$ cat src/rtl/exc_ctrl.sv
// Exception/interrupt controller: invalid-opcode, IRQ and ERET handling with fetch redirect.
// Latency: redirect is combinational, so the PC lands on the target one edge after the trigger; ELR/ESR/state update on that edge.
// Backpressure: none; double fault freezes the PC through a self-redirect until reset.
module exc_ctrl #(
    parameter logic [63:0] VECTOR_BASE = 64'h0000_0000_0000_00D8
) (
    input  logic        clk,
    input  logic        reset,
    input  logic [63:0] PC_F,
    input  logic [63:0] NextPC_F,
    input  logic        InvOp_D,
    input  logic        Eret_D,
    input  logic        Irq,
    output logic        EProc_F,
    output logic [63:0] EVAddr_F,
    output logic        Squash_W,
    output logic [63:0] Exc_ELR,
    output logic [3:0]  Exc_ESR,
    output logic        InHandler,
    output logic        Halt
);

    typedef enum logic [1:0] {
        S_IDLE    = 2'd0,
        S_HANDLER = 2'd1,
        S_HALT    = 2'd2
    } state_t;

    localparam logic [3:0] ESR_IRQ    = 4'b0001;
    localparam logic [3:0] ESR_INVOP  = 4'b0010;
    localparam logic [3:0] ESR_ERET   = 4'b0100;
    localparam logic [3:0] ESR_DOUBLE = 4'b1000;

    state_t      r_state;
    state_t      w_state_nxt;
    logic [63:0] r_elr;
    logic [63:0] w_elr_nxt;
    logic [3:0]  r_esr;
    logic [3:0]  w_esr_nxt;
    logic        r_irq_pend;
    logic        w_irq_pend_nxt;

    always_ff @(posedge clk or posedge reset) begin
        if (reset) begin
            r_state    <= S_IDLE;
            r_elr      <= 64'd0;
            r_esr      <= 4'd0;
            r_irq_pend <= 1'b0;
        end else begin
            r_state    <= w_state_nxt;
            r_elr      <= w_elr_nxt;
            r_esr      <= w_esr_nxt;
            r_irq_pend <= w_irq_pend_nxt;
        end
    end

    always_comb begin
        w_state_nxt    = r_state;
        w_elr_nxt      = r_elr;
        w_esr_nxt      = r_esr;
        w_irq_pend_nxt = r_irq_pend;
        EProc_F        = 1'b0;
        EVAddr_F       = VECTOR_BASE;
        Squash_W       = 1'b0;

        case (r_state)
            S_IDLE: begin
                if (InvOp_D) begin
                    EProc_F        = 1'b1;
                    Squash_W       = 1'b1;
                    w_esr_nxt      = ESR_INVOP;
                    w_elr_nxt      = PC_F;
                    w_irq_pend_nxt = r_irq_pend | Irq;
                    w_state_nxt    = S_HANDLER;
                end else if (Eret_D) begin
                    EProc_F        = 1'b1;
                    Squash_W       = 1'b1;
                    w_esr_nxt      = ESR_ERET;
                    w_elr_nxt      = PC_F;
                    w_irq_pend_nxt = r_irq_pend | Irq;
                    w_state_nxt    = S_HANDLER;
                end else if (Irq || r_irq_pend) begin
                    // The interrupted instruction retires, so return resumes after it.
                    EProc_F        = 1'b1;
                    w_esr_nxt      = ESR_IRQ;
                    w_elr_nxt      = NextPC_F;
                    w_irq_pend_nxt = 1'b0;
                    w_state_nxt    = S_HANDLER;
                end
            end
            S_HANDLER: begin
                w_irq_pend_nxt = r_irq_pend | Irq;
                if (InvOp_D) begin
                    Squash_W    = 1'b1;
                    w_esr_nxt   = r_esr | ESR_DOUBLE;
                    w_state_nxt = S_HALT;
                end else if (Eret_D) begin
                    EProc_F     = 1'b1;
                    EVAddr_F    = r_elr;
                    w_state_nxt = S_IDLE;
                end
            end
            S_HALT: begin
                // Redirecting to the current PC holds fetch in place.
                EProc_F  = 1'b1;
                EVAddr_F = PC_F;
                Squash_W = 1'b1;
            end
            default: begin
                w_state_nxt = S_IDLE;
            end
        endcase
    end

    assign Exc_ELR   = r_elr;
    assign Exc_ESR   = r_esr;
    assign InHandler = (r_state == S_HANDLER);
    assign Halt      = (r_state == S_HALT);

endmodule

$ cat config.mk
export PLATFORM = asap7
export DESIGN_NAME = exc_ctrl
export DESIGN_NICKNAME = d
export VERILOG_FILES = /design/src/rtl/exc_ctrl.sv
export SDC_FILE = /design/constraint.sdc
export NUM_CORES = 1
export LEC_CHECK = 0
export ABC_AREA = 0
export BUFFER_PORTS_ARGS = -buffer_cell BUFx2_ASAP7_75t_R
export CORE_MARGIN = 1.2
export CORE_UTILIZATION = 35
export CORNER = WC
export DETAILED_ROUTE_END_ITERATION = 12
export GPL_ROUTABILITY_DRIVEN = 0
export PLACE_DENSITY = 0.64
export SLEW_MARGIN = 40
export SYNTH_ARGS = -nofsm -noshare
export SYNTH_HDL_FRONTEND = slang
export SYNTH_SLANG_ARGS = --single-unit
$ cat constraint.sdc
# times in ps, capacitances in fF
create_clock -name clk -period 340 [get_ports clk]
set_clock_uncertainty 5 [all_clocks]
set_input_delay 17 -clock clk [delete_from_list [all_inputs] [get_ports clk]]
set_output_delay 17 -clock clk [all_outputs]
set_load 1 [all_outputs]
== Word level (Yosys, flattened, before mapping) ==
Cells that the tools add are included.
Operators by class
  eq/ne operators: 5
  mux-type cells: 30
  bitwise operators: 3
  reduce and logical (&&, ||, !) cells: 9
Operators by type and width (count)
  $mux 64: 5
  $pmux 64 s2: 1
  $mux 4: 4
  $mux 1: 10
  $mux 2: 5
  $reduce_and 3->1: 3
  $pmux 4 s2: 1
  $pmux 1 s3: 2
  $pmux 2 s3: 1
  $ne 4x4->1 const B: 1
  $reduce_and 2->1: 2
  $ne 3x3->1 const B: 1
  $reduce_bool 3->1: 1
  $eq 2x1->1 const B: 1
  $eq 2x2->1 const B: 1
  $logic_not 2->1: 1
  $ne 2x2->1 const B: 1
  $not 1->1: 2
  $pmux 1 s2: 1
  $reduce_bool 2->1: 1
  $logic_or 1x1->1: 1
  $or 1x1->1: 1
Word-level totals
  flip-flop bits (word level): 71
  bits of input ports: 133
  output and inout bits: 136
  logic and storage cells: 52

== Logic depth before layout (Yosys ltp) ==
Gate-level depths: netlist of the first run.
  depth in word-level cells: 5
  gate-level depth with buffers: 7

== Worst setup path before layout of the first run ==
OpenSTA, ideal clock, no wires.
  path kind: reg2reg
  start: register r_state[0]
  end: register r_elr[25] (netlist: Exc_ELR[25])
  arrival: 328.1 ps
  slack: -27.1 ps
  stages on the path, launching flop included: 7
  period minus slack after synthesis: 367.1 ps
  cell sequence: DFFASRHQNx1 -> NAND2x2 -> AO31x2 -> BUFx4f -> BUFx3 -> OR3x1 -> OA21x2
Between the ends
  word-level cells in the longest chain between the ends: 2
Ends and longest elaborated chain
  from (decl): RTL line 34  | state_t r_state;
  from (signal assigned): RTL line 50  | r_state <= w_state_nxt;
  $logic_not 2->1: RTL line 66  | case (r_state)
  $reduce_and 2->1 (no line)
  to (signal assigned): RTL line 51  | r_elr <= w_elr_nxt;
  to (decl): RTL line 36  | logic [63:0] r_elr;
Every way passes these cells.
A chain may end at the register's enable or synchronous reset.

== Final worst setup path of the first run ==
  start: register r_state[0]
  end: output EVAddr_F[33]
Between the ends
  word-level cells in the longest chain between the ends: 2
  elaborated cells between the ends (all ways): 3
  classes of those cells: 2 x eq/ne; 1 x mux
Ends and longest elaborated chain
  $eq 2x2->1 or $eq 2x1->1 (tied branches): RTL line 66
  $pmux 64 s2 (*): RTL line 66
  to (decl): RTL line 15  | output logic [63:0] EVAddr_F,
Mark *: on every way between the ends. The rest lies on a longest branch, timed or not.

==> impl_metrics.toml, run 1 <==
[power]
power_frac_seq = 0.254
p_int_uw = 995
power.density_nw_per_um2 = 15000
peakVddDrop_mv = 3.60
p_leak_nw = 1240
combPwrFrac = 0.660
clockPowerShare = 0.087
power_switching_uw = 537
swShare = 0.350
power.total_mw = 1.53

[grt]
grtUsageTotal = 0.0918
grt_overflow_total = 0
grt_pass1_vias = 6446
grt_first_pass_wirelength_mm = 3.32
grt_max_degree = 40

[sta]
holdWs_ps = 5.32
setup_viol_count_final = 137
rsz0062_at_grt = "yes"
hold_violations = 0
worstMarginPinSlew_ps = 108
fin_crit_sh = 1.31
slew_headroom = 0.662
fin_crit_ps = 446
final.setup.worst_slack_ps = -106
clock.fmax_mhz = 2240
slew_viol_final = 0

[clock_tree]
numClockSinks = 71
cts_tree = "done"
hold_buffers = 9
clk_latency_ps = 92
max-clock-path-buffers = 2
numCtsBuffers = 9
h-tree-depth = 3
clk_pin_slew_ps = 36
cts-root-buf = "BUFx4"

[synth]
syn_area_per_cell_um2 = 0.122
yosysWarnings = 1
mappedNetlistArea_um2 = 74.0
yosysSeqAreaShare = 0.364
synth_area_leaders = "DFFASRHQNx1 (36%), AND2x2 (15%), AO32x1 (9.9%)"
syn_inst = 604
yosys.area.top_type = "DFFASRHQNx1"
ys_ff_latch = 71
yosysTopAreaCellShare = 0.364
synth.distinct_cells = 24

[floorplanning]
die_h_um = 16.9
rows = 53
core-area_um2 = 207
fp.dieW_um = 16.9
io_pins = 269
initial_utilization = 0.357
die-area_um2 = 287

[detailed_routing]
drt_iter0_drc = 118
drc_errors = 0
vias = 6775
wire_per_inst_um = 2.19
viasPerCell = 6.64
ant_nets = 0
first_pass_iters = 4
wl_mm = 2.24

[placement]
dp_hpwl_mm = 1.62
dpl_cell_area_um2 = 93.2
numPortBuffers = 268
place_ws_ps = -28.6

[worst_setup_path]
path_class = "reg -> out"
critPathRequiredTime_ps = 318
end_kind = "output pin"
rrSetupSlack_ps = -86
critPathMaxFanout = 26
start_kind = "flip-flop"
arrival_ps = 424
startpoint = "r_state[0]"
r2r-start = "r_state[1]"

[run_status]
violations = "setup timing"
status = "finished with violations"

[cells_and_area]
diodes = 0
final_cell_mix = "BUFx2 (234), AND2x2 (128), INVx1 (76)"
drive_gt1_frac = 0.607
utilization = 0.493
area_growth_pct = 38.1
fillers = 1152
post-route-cell-area_um2 = 102
mostFrequentLayoutCell = "BUFx2"
final_nets = 1043

[worst_hold_path]
min_path_type = "in -> reg"
hold_start = "Eret_D"

[run]
drv_cap = 0
## cells by family (layout without fill, tap and decap cells)
family	after synthesis	after routing	synth area share
simple gates	204	204	0.243
buf+inv	190	431	0.186
compound gates	138	138	0.206
flops	71	71	0.364
other cells	1	71	0.000591
## metal layers
metal	wire, um	track usage	share of wire	vias up
M1	-	-	-	2504
M2	796	0.190	0.36	3582
M3	974	0.173	0.44	521
M4	275	0.0414	0.12	168
M5	188	0.0505	0.084	0
M6	0	0	0	0
M7	0	0	0	-
## path summary, 6_finish.rpt
kind,to,cells after the start
worst max-delay path,EVAddr_F[33],6
worst min-delay path,Exc_ESR[2],4
worst max register to register,Exc_ELR[1],9
worst min register to register,Exc_ESR[3],2
max in group asynchronous,Exc_ELR[6],7
min in group asynchronous,Exc_ELR[24],5
## critical path, stage by stage, from the launching register on
cell	delay [ps]
DFFASRHQNx1	102
INVx2	20
AND2x4	32
AND3x4	47
BUFx12f	34
AO32x1	55
BUFx3	30
## metrics by stage
| step | cells | TNS [ps] |
|---|---|---|
| global route | 1021 | -12916 |
| floorplan | 674 | -1355 |
| CTS | 1017 | -9433 |
| detailed placement | 971 | -1588 |
| finish | 1021 | -10779 |
| global placement | 971 | -1314 |
## final cells by class
type                            instances  area (um^2)  area share
Multi-Input combinational cell        342         33.4       0.328
Timing Repair Buffer                  336         30.3       0.297
Sequential cell                        71         26.9       0.264
Inverter                               79         3.56      0.0348
Tie cell                               71         3.11      0.0304
Tap cell                              106         3.09      0.0303
Clock buffer                           12         1.37      0.0134
Clock inverter                          4        0.335     0.00328
## registers in the layout, summed over array words and instances (netlist names)
register and flops:
Exc_ELR 64, Exc_ESR 4, r_state 2, r_irq_pend 1
## cell usage after synthesis (all sizes together)
| cell | n |
|---|---|
| AND2 | 130 |
| BUF | 111 |
| INV | 79 |
| DFFASRHQN | 71 |
| OA21 | 65 |
| OR3 | 65 |
| AO32 | 63 |
| AO21 | 5 |
| AOI22 | 4 |
| AND3 | 3 |
| NAND2 | 2 |
| NOR2 | 2 |
| AND4 | 1 |
| AO31 | 1 |
| OR2 | 1 |
| TIEHI | 1 |
## repair_timing
| item | in CTS | in global routing |
|---|---|---|
| gates cloned | 11 | 0 |
| endpoints found under the hold margin | 29 | 1 |
| setup endpoints to repair | 135 | 137 |
| resized for setup | 125 | 17 |
| pin swaps | 2 | 7 |
| setup buffers | 11 | 6 |
## power groups by stage
stage	registers, mW	logic (mW)	clock network (mW)
floorplan	0.391	0.641	0
global placement	0.393	0.823	0
detailed placement	0.394	0.827	0
CTS	0.389	1.00	0.136
global route	0.394	1.06	0.142
finish	0.389	1.01	0.133
No activity file was read; power rests on OpenSTA's default activity.
==> run 2, diff against run 1 <==
--- a/config.mk
+++ b/config.mk
@@ -5,14 +5,14 @@
 export SDC_FILE = /design/constraint.sdc
 export NUM_CORES = 1
 export LEC_CHECK = 0
-export ABC_AREA = 0
+export ABC_AREA = 1
 export BUFFER_PORTS_ARGS = -buffer_cell BUFx2_ASAP7_75t_R
 export CORE_MARGIN = 1.2
 export CORE_UTILIZATION = 35
 export CORNER = WC
 export DETAILED_ROUTE_END_ITERATION = 12
 export GPL_ROUTABILITY_DRIVEN = 0
-export PLACE_DENSITY = 0.64
+export PLACE_DENSITY = 0.63
 export SLEW_MARGIN = 40
 export SYNTH_ARGS = -nofsm -noshare
 export SYNTH_HDL_FRONTEND = slang
==> run 2 against run 1 <==
Against the previous run:
- the flow still finishes with violations (setup timing)
- worst hold slack got worse by 0.56 ps
- wire length rose by 36%
- design area rose by 44%
- fmax rose by 4.5%
- die area rose by 14%
- combinational power rose by 37%
- critical path type unchanged
- largest power group unchanged
- highest routed layer unchanged
==> impl_metrics.toml, run 2 <==
[power]
peakVddDrop_mv = 5.06
p_leak_nw = 1760
power.total_mw = 1.88
power.density_nw_per_um2 = 12700

[synth]
yosys.area.top_type = "DFFASRHQNx1"
yosysWarnings = 1
mappedNetlistArea_um2 = 86.0
synth-async-reset-ratio = 1.00
synth_most_common_cell = "OAI21x1"
yosysTopAreaCellShare = 0.313
ys_ff_latch = 71
synth.distinct_cells = 19
synth_top_flop_cell = "DFFASRHQNx1"
synth_area_leaders = "DFFASRHQNx1 (31%), OAI21x1 (27%), NAND2x1 (14%)"
yosysSeqAreaShare = 0.313
ys_top_cells_by_count = "OAI21x1 (196), INVx1 (144), NAND2x1 (135)"
syn_inst = 753
syn_area_per_cell_um2 = 0.114

[run]
drv_cap = 0

[detailed_routing]
ant_nets = 0
vias = 9486
wl_m2_mm = 1.07
dr_wl_m4_um = 382
wl_mm = 3.03
viasPerCell = 6.29
drt_iter0_drc = 125
drc_errors = 0
wire_per_inst_um = 2.01
first_pass_iters = 4
wl_m3_mm = 1.47

[cells_and_area]
utilization = 0.613
area_growth_pct = 71.3
drive_gt1_frac = 0.485
final_nets = 1522
largest_reg_flops = 64
fillers = 1256
diodes = 0
layout.cells.non_filler = 1507
final_cell_mix = "BUFx2 (480), OAI21x1 (196), INVx1 (141)"
mostFrequentLayoutCell = "BUFx2"
post-route-cell-area_um2 = 147

[grt]
grt_first_pass_wirelength_mm = 4.57
grtUsageTotal = 0.110
grt_max_degree = 47
grt_pass1_vias = 8844
grt_overflow_total = 0

[sta]
clock.fmax_mhz = 2340
setup_viol_count_final = 136
slew_viol_final = 0
fin_crit_ps = 426
rsz0062_at_grt = "yes"
final.setup.worst_slack_ps = -86.5
fin_crit_sh = 1.25
holdWs_ps = 4.76
slew_headroom = 0.397
fin_setup_tns_ps = -9573
hold_violations = 0
worstMarginPinSlew_ps = 193

[floorplanning]
fp.dieW_um = 18.1
initial_utilization = 0.358
die-area_um2 = 327
rows = 57
io_pins = 269
die_h_um = 18.1
core-area_um2 = 240

[clock_tree]
numCtsBuffers = 9
max-clock-path-buffers = 2
cts_tree = "done"
numClockSinks = 71
clk_pin_slew_ps = 35
h-tree-depth = 3
cts-root-buf = "BUFx4"
clk_latency_ps = 92

[worst_setup_path]
path_cells = "INVx4 -> NOR2x2 -> AND2x6 -> BUFx4f -> AO21x1 -> BUFx2"
slowest_stage = "DFFASRHQNx1"
path_class = "reg -> out"
arrival_ps = 404
start_kind = "flip-flop"
cpPeakStageDelay_ps = 115
critPathMaxFanout = 5
critPathRequiredTime_ps = 318
end_kind = "output pin"

[placement]
place_ws_ps = -16.6
numPortBuffers = 268
dpl_cell_area_um2 = 111
dp_hpwl_mm = 1.93
place_inst = 1181

[run_status]
violations = "setup timing"
status = "finished with violations"

[worst_hold_path]
min_path_type = "in -> async"
-- run 2: power breakdown --
part / switching [mW] / total (mW) / internal [mW]
combinational: 0.669 / 1.38 / 0.709
clock: 0.0679 / 0.133 / 0.0649
sequential: 0.0328 / 0.364 / 0.331
-- run 2: logic make-up after synthesis --
kind of cell    after synthesis  synth area share
buf+inv                     208             0.133
simple gates                209             0.215
compound gates              264             0.339
flops                        71             0.313
other cells                   1          0.000508
-- run 2: path summary, 6_finish.rpt --
path,start,to,slack [ps],depth (start not counted)
max,r_state[1],EVAddr_F[41],-86,6
max reg2reg,r_state[0],Exc_ELR[8],-77,11
min reg2reg,Exc_ESR[1],Exc_ESR[1],76,1
max in group asynchronous,reset,Exc_ELR[35],203,5
min,reset,Exc_ELR[16],5,4
min in group clk,InvOp_D,r_state[0],12,5
-- run 2: per-layer routing --
metal	part of all wire	track usage	vias to the layer above
M7	0	0	-
M6	0	0	0
M5	0.036	0.0303	0
M4	0.13	0.0376	130
M3	0.48	0.222	691
M2	0.35	0.246	5080
M1	-	-	3585
-- run 2: final cells by class --
cell class / instances / area (um^2) / area share
Inverter: 145 / 6.47 / 0.0439
Multi-Input combinational cell: 474 / 49.8 / 0.338
Tie cell: 71 / 3.11 / 0.0211
Clock inverter: 2 / 0.175 / 0.00119
Tap cell: 114 / 3.32 / 0.0226
Clock buffer: 13 / 1.52 / 0.0103
Timing Repair Buffer: 617 / 56.0 / 0.380
Sequential cell: 71 / 26.9 / 0.183
-- run 2: critical path, delay by kind of cell (launching register included) --
kind	cells	cell delay [ps]
DFF	1	115
buffers and inverters	3	92
and+or+nand+nor	2	69
AOI/OAI and AO/OA	1	34
-- run 2: timing repair --
item,in CTS,in global routing
endpoints found under the hold margin,97,15
setup buffers,23,3
cloned,23,3
gates resized for setup,228,25
hold buffers,249,15
pin swaps,45,17
setup endpoints to repair,133,136
==> run 3, diff against run 2 <==
--- a/config.mk
+++ b/config.mk
@@ -13,6 +13,7 @@
 export DETAILED_ROUTE_END_ITERATION = 12
 export GPL_ROUTABILITY_DRIVEN = 0
 export PLACE_DENSITY = 0.63
+export RECOVER_POWER = 50
 export SLEW_MARGIN = 40
 export SYNTH_ARGS = -nofsm -noshare
 export SYNTH_HDL_FRONTEND = slang
==> run 3 against run 2 <==
Against the previous run:
- wire length barely moved
- highest routed layer unchanged
- count of clock-buffer cells in the layout did not move
- flip-flop and latch count did not move
- first-iteration DRC count fell by 4.8%
- critical endpoint unchanged
- the run ends with slew limit, setup timing unresolved
- sequential share of layout area barely moved
- largest cell class unchanged
==> impl_metrics.toml, run 3 (same netlist as run 2, synthesis figures left out) <==
[floorplanning]
fp.dieW_um = 18.1
io_pins = 269
die_h_um = 18.1
initial_utilization = 0.358
core-area_um2 = 240
die-area_um2 = 327
rows = 57

[worst_setup_path]
path_class = "reg -> out"
r2r-start = "r_state[0]"
r2r_end = "Exc_ELR[8]"
crit_family = "flip-flops"
path_cells = "INVx4 -> NOR2x2 -> AND2x6 -> BUFx4f -> AO21x1 -> BUFx2"
slowest_stage = "DFFASRHQNx1"
cp.buffers_inverters = 3
startpoint = "r_state[1]"
end_kind = "output pin"
critPathMaxFanout = 5
rr_worst_depth = 11
arrival_ps = 406
cpPeakStageDelay_ps = 116
rrSetupSlack_ps = -77
critPathRequiredTime_ps = 318
crit_cells = 6
setup.worst_path.end = "EVAddr_F[41]"
start_kind = "flip-flop"

[placement]
numPortBuffers = 268
place_inst = 1181
dpl_cell_area_um2 = 111
dp_hpwl_mm = 1.93

[grt]
grt_max_degree = 47
grt_overflow_total = 0
grt_pass1_vias = 8844
grtUsageTotal = 0.110
grt_first_pass_wirelength_mm = 4.57

[cells_and_area]
fillers = 1258
final_cell_mix = "BUFx2 (480), OAI21x1 (196), INVx1 (142)"
mostFrequentLayoutCell = "BUFx2"
post-route-cell-area_um2 = 147
layout.cells.non_filler = 1507
drive_gt1_frac = 0.484
final_nets = 1522
diodes = 0
largest_reg_flops = 64
regArea_um2 = 26.9
area_growth_pct = 71.1
utilization = 0.613
multi_input_area_um2 = 49.8

[detailed_routing]
first_pass_iters = 4
ant_nets = 0
wire_per_inst_um = 2.01
viasPerCell = 6.31
wl_mm = 3.03
drc_errors = 0
drt_iter0_drc = 119
vias = 9510

[sta]
fin_setup_tns_ps = -9581
final.setup.worst_slack_ps = -87.9
slew_viol_final = 31
rsz0062_at_grt = "yes"
clock.fmax_mhz = 2340
fin_crit_sh = 1.26
worstMarginPinSlew_ps = 402
hold_violations = 0
holdWs_ps = 11.0
setup_viol_count_final = 136
fin_crit_ps = 428
slew_headroom = -0.256

[power]
peakVddDrop_mv = 5.06
p_leak_nw = 1760
power.density_nw_per_um2 = 12700

[clock_tree]
numClockSinks = 71
clk_latency_ps = 92
clk_pin_slew_ps = 36
numCtsBuffers = 9
cts-root-buf = "BUFx4"
cts_tree = "done"
h-tree-depth = 3
max-clock-path-buffers = 2

[run]
drv_cap = 0

[worst_hold_path]
min_path_type = "in -> reg"

[run_status]
status = "finished with violations"
violations = "slew limit, setup timing"
[run 3: worst min-delay path, delay by kind of cell]
kind / cells / cell delay (ps)
buf+inv: 2 / 59
simple gates: 2 / 43
compound gates: 1 / 14
[run 3: timing repair]
item | CTS | global route
gates cloned | 23 | 3
resized for setup | 228 | 25
endpoints found under the hold margin | 97 | 15
setup endpoints to repair | 133 | 136
pin swaps | 45 | 17
hold buffers | 249 | 15
setup buffers | 23 | 3
[run 3: where the power goes]
part           leakage, nW  internal, mW  switching [mW]
Combinational         1570         0.708           0.669
Clock                 28.5        0.0649          0.0682
Sequential             164         0.331          0.0328
[run 3: cell type report]
class	instances	area share
Clock inverter	2	0.00119
Sequential cell	71	0.183
Inverter	145	0.0438
Tie cell	71	0.0211
Tap cell	114	0.0226
Clock buffer	13	0.0103
Timing Repair Buffer	617	0.380
Multi-Input combinational cell	474	0.338
[run 3: layer usage]
layer  routed length, um  vias to the layer above  track usage  share of wire
M1                     -                     3585            -              -
M2                  1080                     5082        0.246           0.36
M3                  1470                      709        0.222           0.48
M4                   377                      134       0.0376           0.12
M5                   109                        0       0.0303          0.036
M6                     0                        0            0              0
M7                     0                        -            0              0
[run 3: metrics by stage]
step	setup slack, ps	power (mW)
2_1_floorplan	-8.70	1.01
3_3_place_gp	-15.9	1.30
3_5_place_dp	-16.6	1.30
4_1_cts	-86.0	1.85
5_1_grt	-99.7	1.95
6_report	-87.9	1.88
[run 3: worst min path at each step]
stage               cells past startpoint  startpoint          end  slack (ps)
CTS                                     6    PC_F[47]  Exc_ELR[47]          -8
global route                            5     InvOp_D   r_state[0]           7
detailed placement                      2       reset  Exc_ELR[16]          58
global placement                        2       reset  Exc_ELR[16]          58
finish                                  5     InvOp_D   r_state[0]          11
floorplan                               3      Eret_D   Exc_ESR[0]          33
